<file path="config.mk">
export PLATFORM = ihp-sg13g2
export DESIGN_NAME = fifo
export DESIGN_NICKNAME = d
export VERILOG_FILES = /design/src/rtl/fifo_pkg.sv /design/src/rtl/fifo_mem.sv /design/src/rtl/fifo.sv
export SDC_FILE = /design/constraint.sdc
export NUM_CORES = 1
export LEC_CHECK = 0
export BUFFER_PORTS_ARGS = -buffer_cell sg13g2_buf_1
export CAP_MARGIN = 20
export CORE_UTILIZATION = 60
export CTS_BUF_LIST = sg13g2_buf_16
export CTS_CLUSTER_DIAMETER = 50
export DETAILED_ROUTE_END_ITERATION = 8
export GPL_TIMING_DRIVEN = 0
export HOLD_SLACK_MARGIN = 0.03
export PLACE_DENSITY = 0.79
export SKIP_LAST_GASP = 1
export SYNTH_ARGS = -nofsm -noshare
export SYNTH_HDL_FRONTEND = slang
export SYNTH_SLANG_ARGS = --single-unit
</file>
<file path="constraint.sdc">
create_clock -name clk -period 1.6 [get_ports clk]
set_clock_uncertainty 0.1 [all_clocks]
set_input_delay 0.32 -clock clk [delete_from_list [all_inputs] [get_ports clk]]
set_output_delay 0.32 -clock clk [all_outputs]
set_load 0.005 [all_outputs]
</file>
<file path="src/rtl/fifo_pkg.sv">
// Shared constants and helpers for the synchronous byte FIFO.
package fifo_pkg;

    localparam int unsigned FIFO_DATA_WIDTH = 8;
    localparam int unsigned FIFO_DEPTH      = 8;

    // Pointers carry one extra wrap bit above the storage address.
    function automatic int unsigned ptr_width(input int unsigned addr_width);
        return addr_width + 1;
    endfunction

endpackage

</file>
<file path="src/rtl/fifo_mem.sv">
// Simple dual-port register array: one write port, one registered read port.
module fifo_mem #(
    parameter int unsigned DATA_WIDTH = 8,
    parameter int unsigned DEPTH      = 8,
    parameter int unsigned ADDR_WIDTH = $clog2(DEPTH)
) (
    input  logic                  clk,
    input  logic                  rst,
    input  logic                  we,
    input  logic [ADDR_WIDTH-1:0] waddr,
    input  logic [DATA_WIDTH-1:0] wdata,
    input  logic                  re,
    input  logic [ADDR_WIDTH-1:0] raddr,
    output logic [DATA_WIDTH-1:0] rdata
);

    logic [DATA_WIDTH-1:0] mem [DEPTH];

    // Storage is deliberately left unreset.
    always_ff @(posedge clk) begin
        if (we) begin
            mem[waddr] <= wdata;
        end
    end

    // Read register clears on reset and otherwise holds between accepted reads.
    always_ff @(posedge clk) begin
        if (rst) begin
            rdata <= '0;
        end else if (re) begin
            rdata <= mem[raddr];
        end
    end

endmodule

</file>
<file path="src/rtl/fifo.sv">
// Single-clock FIFO: wrap-bit pointers and flags here, storage in fifo_mem.
module fifo
    import fifo_pkg::*;
#(
    parameter int unsigned DATA_WIDTH = FIFO_DATA_WIDTH,
    parameter int unsigned DEPTH      = FIFO_DEPTH,
    parameter int unsigned ADDR_WIDTH = $clog2(DEPTH)
) (
    input  logic                  clk,
    input  logic                  rst_n,
    input  logic                  w_en,
    input  logic                  r_en,
    input  logic [DATA_WIDTH-1:0] data_in,
    output logic [DATA_WIDTH-1:0] data_out,
    output logic                  full,
    output logic                  empty
);

    localparam int unsigned PTR_W = ptr_width(ADDR_WIDTH);
    localparam logic [PTR_W-1:0] PTR_ONE = PTR_W'(1);

    logic [PTR_W-1:0] wr_ptr;
    logic [PTR_W-1:0] rd_ptr;
    logic             wr_ok;
    logic             rd_ok;

    // rst_n is active-high despite its name.
    always_comb begin
        empty = (wr_ptr == rd_ptr);
        full  = (wr_ptr[ADDR_WIDTH-1:0] == rd_ptr[ADDR_WIDTH-1:0]) &&
                (wr_ptr[ADDR_WIDTH] != rd_ptr[ADDR_WIDTH]);
        wr_ok = w_en && !full && !rst_n;
        rd_ok = r_en && !empty && !rst_n;
    end

    always_ff @(posedge clk) begin
        if (rst_n) begin
            wr_ptr <= '0;
            rd_ptr <= '0;
        end else begin
            if (wr_ok) begin
                wr_ptr <= wr_ptr + PTR_ONE;
            end
            if (rd_ok) begin
                rd_ptr <= rd_ptr + PTR_ONE;
            end
        end
    end

    fifo_mem #(
        .DATA_WIDTH(DATA_WIDTH),
        .DEPTH     (DEPTH),
        .ADDR_WIDTH(ADDR_WIDTH)
    ) u_mem (
        .clk  (clk),
        .rst  (rst_n),
        .we   (wr_ok),
        .waddr(wr_ptr[ADDR_WIDTH-1:0]),
        .wdata(data_in),
        .re   (rd_ok),
        .raddr(rd_ptr[ADDR_WIDTH-1:0]),
        .rdata(data_out)
    );

endmodule

</file>
==> results of run 1 <==
## metal layers
metal / vias to the layer above / GRT usage / share of wire
Metal4: 0 / 0.00325 / 0.055
Metal2: 1071 / 0.219 / 0.51
Metal3: 62 / 0.123 / 0.43
Metal5: - / 0 / 0
Metal1: 1270 / - / -
## power by group through the flow
stage	combinational, uW	sequential, uW	clock, uW
CTS	690	3270	2170
global placement	631	3280	0
floorplan	521	3250	0
global route	805	3300	2230
finish	737	3270	2150
detailed placement	661	3290	0
## critical path, cell delays in order, from the launching register on
cell	delay, ns
dfrbpq_2	0.20
xnor2_1	0.12
buf_1	0.10
nand4_1	0.10
buf_2	0.11
buf_8	0.08
inv_8	0.03
buf_8	0.07
buf_2	0.07
## state kept, by name, summed over array words and instances (netlist names)
name         cells
u_mem.mem       64
u_mem.rdata      8
rd_ptr           4
wr_ptr           4
## area by class of cell
class                      count  area share
buffer                        17      0.0202
clock buffer                  17      0.0893
inverter                       7     0.00588
multi-input combinational    161       0.312
sequential                    80       0.455
tie                           80      0.0672
timing repair buffer          47      0.0504
## cells in the final DEF (no fill, tap or decap)
cell,instances
xor2_1,1
inv_1,6
mux4_1,16
nor2_1,7
buf_16,17
dfrbpq_1,75
mux2_1,75
buf_1,44
o21ai_1,5
xnor2_1,4
buf_4,4
nor3_1,18
or4_1,3
nand3_1,3
nand4_1,2
dfrbpq_2,5
buf_8,6
buf_2,10
and4_2,1
tiehi,80
nand2_1,4
inv_8,1
nor2b_1,1
or3_1,4
a21oi_1,12
nand2b_1,1
nand3b_1,1
nor4_2,3
## per-stage QoR
step           utilization  power (uW)  hold slack, ns
2_1_floorplan            -        3770           0.172
3_3_place_gp         0.697        3910           0.174
3_5_place_dp         0.706        3950           0.178
4_1_cts              0.789        6130           0.185
5_1_grt              0.798        6340           0.211
6_report             0.798        6150           0.188
## how the worst max path moves through the flow
stage,startpoint,end,slack [ns],cells after the start
floorplan,rst_n,u_mem.mem[5][0]$_DFFE_PP_,0.25,4
global placement,w_en,u_mem.mem[6][3]$_DFFE_PP_,-0.21,5
detailed placement,wr_ptr[1]$_SDFFE_PP0P_,u_mem.mem[6][5]$_DFFE_PP_,-0.29,6
CTS,rd_ptr[1]$_SDFFE_PP0P_,empty,0.001,8
global route,rd_ptr[1]$_SDFFE_PP0P_,u_mem.rdata[2]$_SDFFE_PP0P_,-0.04,10
finish,rd_ptr[1]$_SDFFE_PP0P_,empty,0.07,8
## cell families after synthesis
group | Yosys count
AND/OR/NAND/NOR | 48
multiplexers | 91
other | 1
AO/OA/AOI/OAI | 17
buffers and inverters | 24
flip-flops | 80
XOR/XNOR | 5
## Yosys cell counts (all sizes together) (3+ instances only)
master,n
dfrbpq,80
xnor2,4
o21ai,5
nor4,3
nand3,3
nor2,7
mux4,16
nor3,18
or3,4
inv,7
or4,3
nand2,4
mux2,75
a21oi,12
buf,17
## timing repair
action,4_1_cts,5_1_grt
resized for setup,11,12
endpoints found under the setup margin,57,31
hold endpoints to repair,0,0
pin swaps,4,3
cloned,0,0
setup buffers,7,5
==> metrics.md, run 1 <==
| Metric | Value |
|---|---|
| Post-synth top area share | 0.575 |
| Setup crit start kind | flop |
| Post-DP Area | 7650 um^2 |
| Metal3 WL post-DR | 4940 um |
| CTS HTree Levels | 4 |
| DRC | 0 |
| Worst reg-to-reg path cell count | 10 |
| Cell depth of the worst hold path | 2 |
| CTS Sinks | 80 |
| WP data arrival | 1.11 ns |
| CTS clk-pin slew, worst paths | 0.02 ns |
| Worst hold path type | flop to flop |
| Power Dens Cells | 713 nW/um^2 |
| Nets@finish | 423 |
| Drt initial violations | 142 |
| Cell Area, Synth | 6820 um^2 |
| Final Critical Period | 1.53 ns |
| Worst R2R End | u_mem.rdata[2]$_SDFFE_PP0P_ |
| DR WL Metal4 | 636 um |
| FF+latch area | 3930 um^2 |
| Leak Pwr | 0.209 uW |
| Final setup viols | 0 |
| Mux cell area share after synthesis | 0.289 |
| Switching Share | 0.166 |
| Endpoint, Worst Hold | u_mem.rdata[7]$_SDFFE_PP0P_ |
| Synthesized instance count | 266 |
| Final GP Congestion | 0.451 |
| Share of cells above drive strength 1 | 0.115 |
| Total CTS buffers | 17 |
| R2R Setup Slk | 0.08 ns |
| Skew-Pair Late Insertion Delay | 0.21 ns |
| MaxCap Viol Count | 0 |
| Root Driver | buf_16 |
| Vias in the first global route | 2,621 |
| Sequential area share after synthesis | 0.575 |
| Core region area | 10,800 um^2 |
| Worst-Margin Slew | 0.338 ns |
| Routed Antenna Nets | 0 |
| Placed insts | 380 |
| Row cnt | 27 |
| Post-synthesis compound-gate area fraction | 0.0226 |
| Fill count | 371 |
| Peak supply drop | 9.00 mV |
| Synth Register Bits | 80 |
| Reg power frac | 0.531 |
| Ant. Diodes | 0 |
| Post-synth top area cell | dfrbpq_1 |
| Xor/xnor share of the synthesized area | 0.0106 |
| Req. time, crit path | 1.18 ns |
| Status | complete, but fails checks |
| Slew headroom | 0.865 |
| Cell variety after synth | 25 |
| Hold Startpoint | u_mem.rdata[7]$_SDFFE_PP0P_ |
| Die X | 142 um |
| Crit Path Max Fanout | 7 |
| Critical R2R Launch | rd_ptr[1]$_SDFFE_PP0P_ |
| Tcrit/Tclk final | 0.959 |
| TNS Setup | 0 ns |
| Final worst slack | 0.0662 ns |
| I/O pin count | 22 |
| Simple-gate portion of the synthesized area | 0.0732 |
| First-pass GRT wire length | 18,100 um |
| DR pass1 iterations | 4 |
| Design Area, Final | 8640 um^2 |
| Pin count of the biggest net entering global routing | 17 |
| Final WL | 11,500 um |
| Initial Util | 0.630 |
| DP Worst Slack | -0.286 ns |
| Area taken by multi-input logic gates | 2700 um^2 |
| CTS Hold Bufs | 0 |
| Gate power share | 0.120 |
| YS warnings | 1 |
| Die ar. | 20,100 um^2 |
| Post-Syn Area per Cell | 25.6 um^2 |
| Largest family of logic cells by synthesized area | multiplexers |
| CTS tree | built |
| Initial antenna violation count | 0 |
| Vias per cell | 5.88 |
| Area Growth Syn to Fin | 26.7% |
| Most used DFF post-synth | dfrbpq_1 |
| Clock Path Buffers | 2 |
| Via count | 2,403 |
| HPWL after detailed placement | 7810 um |
| Port buffer count | 21 |
| Largest cells by area after synthesis | dfrbpq_1 (57%), mux2_1 (20%), mux4_1 (8.9%), nor3_1 (2.4%), a21oi_1 (1.6%) |
| Crit. End Element | output pin |
| Total track usage | 0.0836 |
| Routed len/inst | 28.1 um |
| Crit path kind | flop to output pin |
| # Taps | 0 |
| Routed length on Metal2 | 5920 um |
| Die Span Y | 142 um |
| Fin. Hold Viols | 0 |
| GRT overflow | 0 |
| Post-route insts no fill | 409 |
| P_int | 5130 uW |
| Failing checks | fanout limit |
| Peak Freq | 652 MHz |
| Clock power share | 0.349 |
| Switching power | 1020 uW |
| Max-fanout violation count | 1 |
| Slew Limit Fails | 0 |
Note: power is estimated with default switching activity, not from simulation.
==> run 2, diff against run 1 <==
Settings changed: CAP_MARGIN 20 to 15.
Clock period 1.6 ns to 1.85 ns, I/O delays scaled along.
==> run 2 against run 1 <==
Compared with the run above:
- the run still ends with fanout limit unresolved
- final area fell by 1.5%
- combinational power fell by 21%
- critical endpoint is now u_mem.rdata[4]$_SDFFE_PP0P_
- count of clock-buffer cells in the layout did not move
- first-iteration DRC count rose by 2.8%
==> metrics.md, run 2 (synthesis gave the netlist of run 1 again) <==
| Metric | Value |
|---|---|
| Final WL | 11,200 um |
| CTS tree | built |
| Initial Util | 0.630 |
| Critical path, cell by cell | buf_2 > buf_1 > buf_1 > buf_1 > mux4_1 > mux2_1 > nor3_1 > nor3_1 |
| Crit Path Max Fanout | 8 |
| Status | complete, but fails checks |
| Tcrit/Tclk final | 0.932 |
| CTS clk-pin slew, worst paths | 0.02 ns |
| I/O pin count | 22 |
| Clock Path Buffers | 2 |
| First-pass GRT wire length | 17,800 um |
| Final setup viols | 0 |
| Slew headroom | 0.838 |
| Hold Startpoint | u_mem.rdata[1]$_SDFFE_PP0P_ |
| Commonest non-fill, non-tap cell in the layout | tiehi |
| CTS Hold Bufs | 0 |
| Peak Freq | 580 MHz |
| Largest regs | u_mem.mem x64, u_mem.rdata x8 |
| CP Capture Point | u_mem.rdata[4]$_SDFFE_PP0P_ |
| Worst path buffer plus inverter count | 4 |
| Power Dens Cells | 619 nW/um^2 |
| FF+latch area | 3920 um^2 |
| R2R Setup Slk | 0.13 ns |
| Die ar. | 20,100 um^2 |
| Worst-Margin Slew | 0.406 ns |
| CTS HTree Levels | 4 |
| Worst R2R End | u_mem.rdata[4]$_SDFFE_PP0P_ |
| Fill count | 382 |
| Biggest register | u_mem.mem |
| CP max stage cell | buf_1 |
| Leak Pwr | 0.214 uW |
| Most common cell on crit path | buf_1 |
| Placed insts | 380 |
| Pin count of the biggest net entering global routing | 17 |
| Area taken by multi-input logic gates | 2700 um^2 |
| Slew Limit Fails | 0 |
| MaxCap Viol Count | 0 |
| Ant. Diodes | 0 |
| Setup crit start | rd_ptr[2]$_SDFFE_PP0P_ |
| Nets@finish | 415 |
| Min Hold Slack | 0.186 ns |
| # Taps | 0 |
| CTS Sinks | 80 |
| Req. time, crit path | 1.84 ns |
| Critical R2R Launch | rd_ptr[2]$_SDFFE_PP0P_ |
| Most frequent cells in the layout | tiehi (80), dfrbpq_1 (79), mux2_1 (75), buf_1 (42), nor3_1 (18) |
| Crit path kind | flop to flop |
| Top delay family on crit path | buffers and inverters |
| HPWL after detailed placement | 7810 um |
| Crit. End Element | flop |
| WP data arrival | 1.71 ns |
| Routed Antenna Nets | 0 |
| Die X | 142 um |
| Final Critical Period | 1.72 ns |
| TNS Setup | 0 ns |
| GRT overflow | 0 |
| Max reg flops | 64 |
| Area Growth Syn to Fin | 24.7% |
| Peak supply drop | 7.79 mV |
| Max-fanout violation count | 1 |
| Routed len/inst | 28.0 um |
| Initial antenna violation count | 0 |
| Worst path depth | 8 |
| Post-route insts no fill | 401 |
| CP peak stage delay | 0.27 ns |
| Core region area | 10,800 um^2 |
| Routed length on Metal2 | 5980 um |
| DR pass1 iterations | 4 |
| Skew-Pair Late Insertion Delay | 0.21 ns |
| DRC | 0 |
| DR WL Metal4 | 479 um |
| Fin. Hold Viols | 0 |
| Port buffer count | 21 |
| Total track usage | 0.0825 |
| Row cnt | 27 |
| Root Driver | buf_16 |
| Via count | 2,384 |
| Metal3 WL post-DR | 4780 um |
| Drt initial violations | 146 |
| RSZ-0062 raised after global routing | no |
| Die Span Y | 142 um |
| Worst reg-to-reg path cell count | 8 |
| Total CTS buffers | 17 |
| Vias in the first global route | 2,599 |
| Share of cells above drive strength 1 | 0.0923 |
| Final GP Congestion | 0.451 |
| Failing checks | fanout limit |
| Setup crit start kind | flop |
| Worst hold path type | flop to flop |
| Vias per cell | 5.95 |
-- run 2: cell types whose count changed in the layout (fill, tap and decap cells not counted) --
cell / previous run / this run
inv_8: 1 / 0
buf_1: 44 / 42
buf_8: 6 / 4
dfrbpq_2: 5 / 1
buf_4: 4 / 1
buf_2: 10 / 9
inv_2: 0 / 1
dfrbpq_1: 75 / 79
-- run 2: stage by stage --
| stage | instance area (um^2) | total power, uW | worst slack (ns) | util |
|---|---|---|---|---|
| 2_1_floorplan | 7390 | 3260 | 0.446 | - |
| 3_3_place_gp | 7540 | 3380 | -0.0105 | 0.697 |
| 3_5_place_dp | 7650 | 3420 | -0.0402 | 0.706 |
| 4_1_cts | 8450 | 5290 | 0.00563 | 0.780 |
| 5_1_grt | 8500 | 5430 | 0.00868 | 0.785 |
| 6_report | 8500 | 5270 | 0.126 | 0.785 |
-- run 2: layout make-up --
type,instances,share of cell area
Clock buffer,17,0.0907
Sequential cell,80,0.461
Multi-Input combinational cell,161,0.317
Tie cell,80,0.0683
Inverter,7,0.00469
Buffer,17,0.0186
Timing Repair Buffer,39,0.0397
-- run 2: worst min path at each step --
stage | endpoint | slack (ns) | cells after the start
2_1_floorplan | u_mem.rdata[0]$_SDFFE_PP0P_ | 0.17 | 2
3_3_place_gp | u_mem.rdata[4]$_SDFFE_PP0P_ | 0.17 | 2
3_5_place_dp | u_mem.rdata[7]$_SDFFE_PP0P_ | 0.18 | 2
4_1_cts | u_mem.rdata[7]$_SDFFE_PP0P_ | 0.18 | 2
5_1_grt | u_mem.rdata[7]$_SDFFE_PP0P_ | 0.21 | 2
6_report | u_mem.rdata[1]$_SDFFE_PP0P_ | 0.19 | 2
-- run 2: repair_timing --
item	4_1_cts	5_1_grt
endpoints found under the setup margin	25	32
endpoints found under the hold margin	0	0
setup buffers	2	2
pin swaps	3	2
resized for setup	1	4
-- run 2: metal layers --
metal	vias to the layer above	global-route usage	part of all wire
Metal1	1254	-	-
Metal3	63	0.121	0.43
Metal4	0	0.00302	0.043
Metal2	1067	0.217	0.53
Metal5	-	0	0
-- run 2: report_power, final --
part           internal, uW  switching (uW)  total [uW]
clock network          1320             533        1860
logic                   352             233         585
registers              2730            97.7        2830
-- run 2: tightest hold or removal path, stage by stage (launching register included) --
cell      delay [ns]
dfrbpq_1        0.17
a21oi_1         0.04
nor3_1          0.03
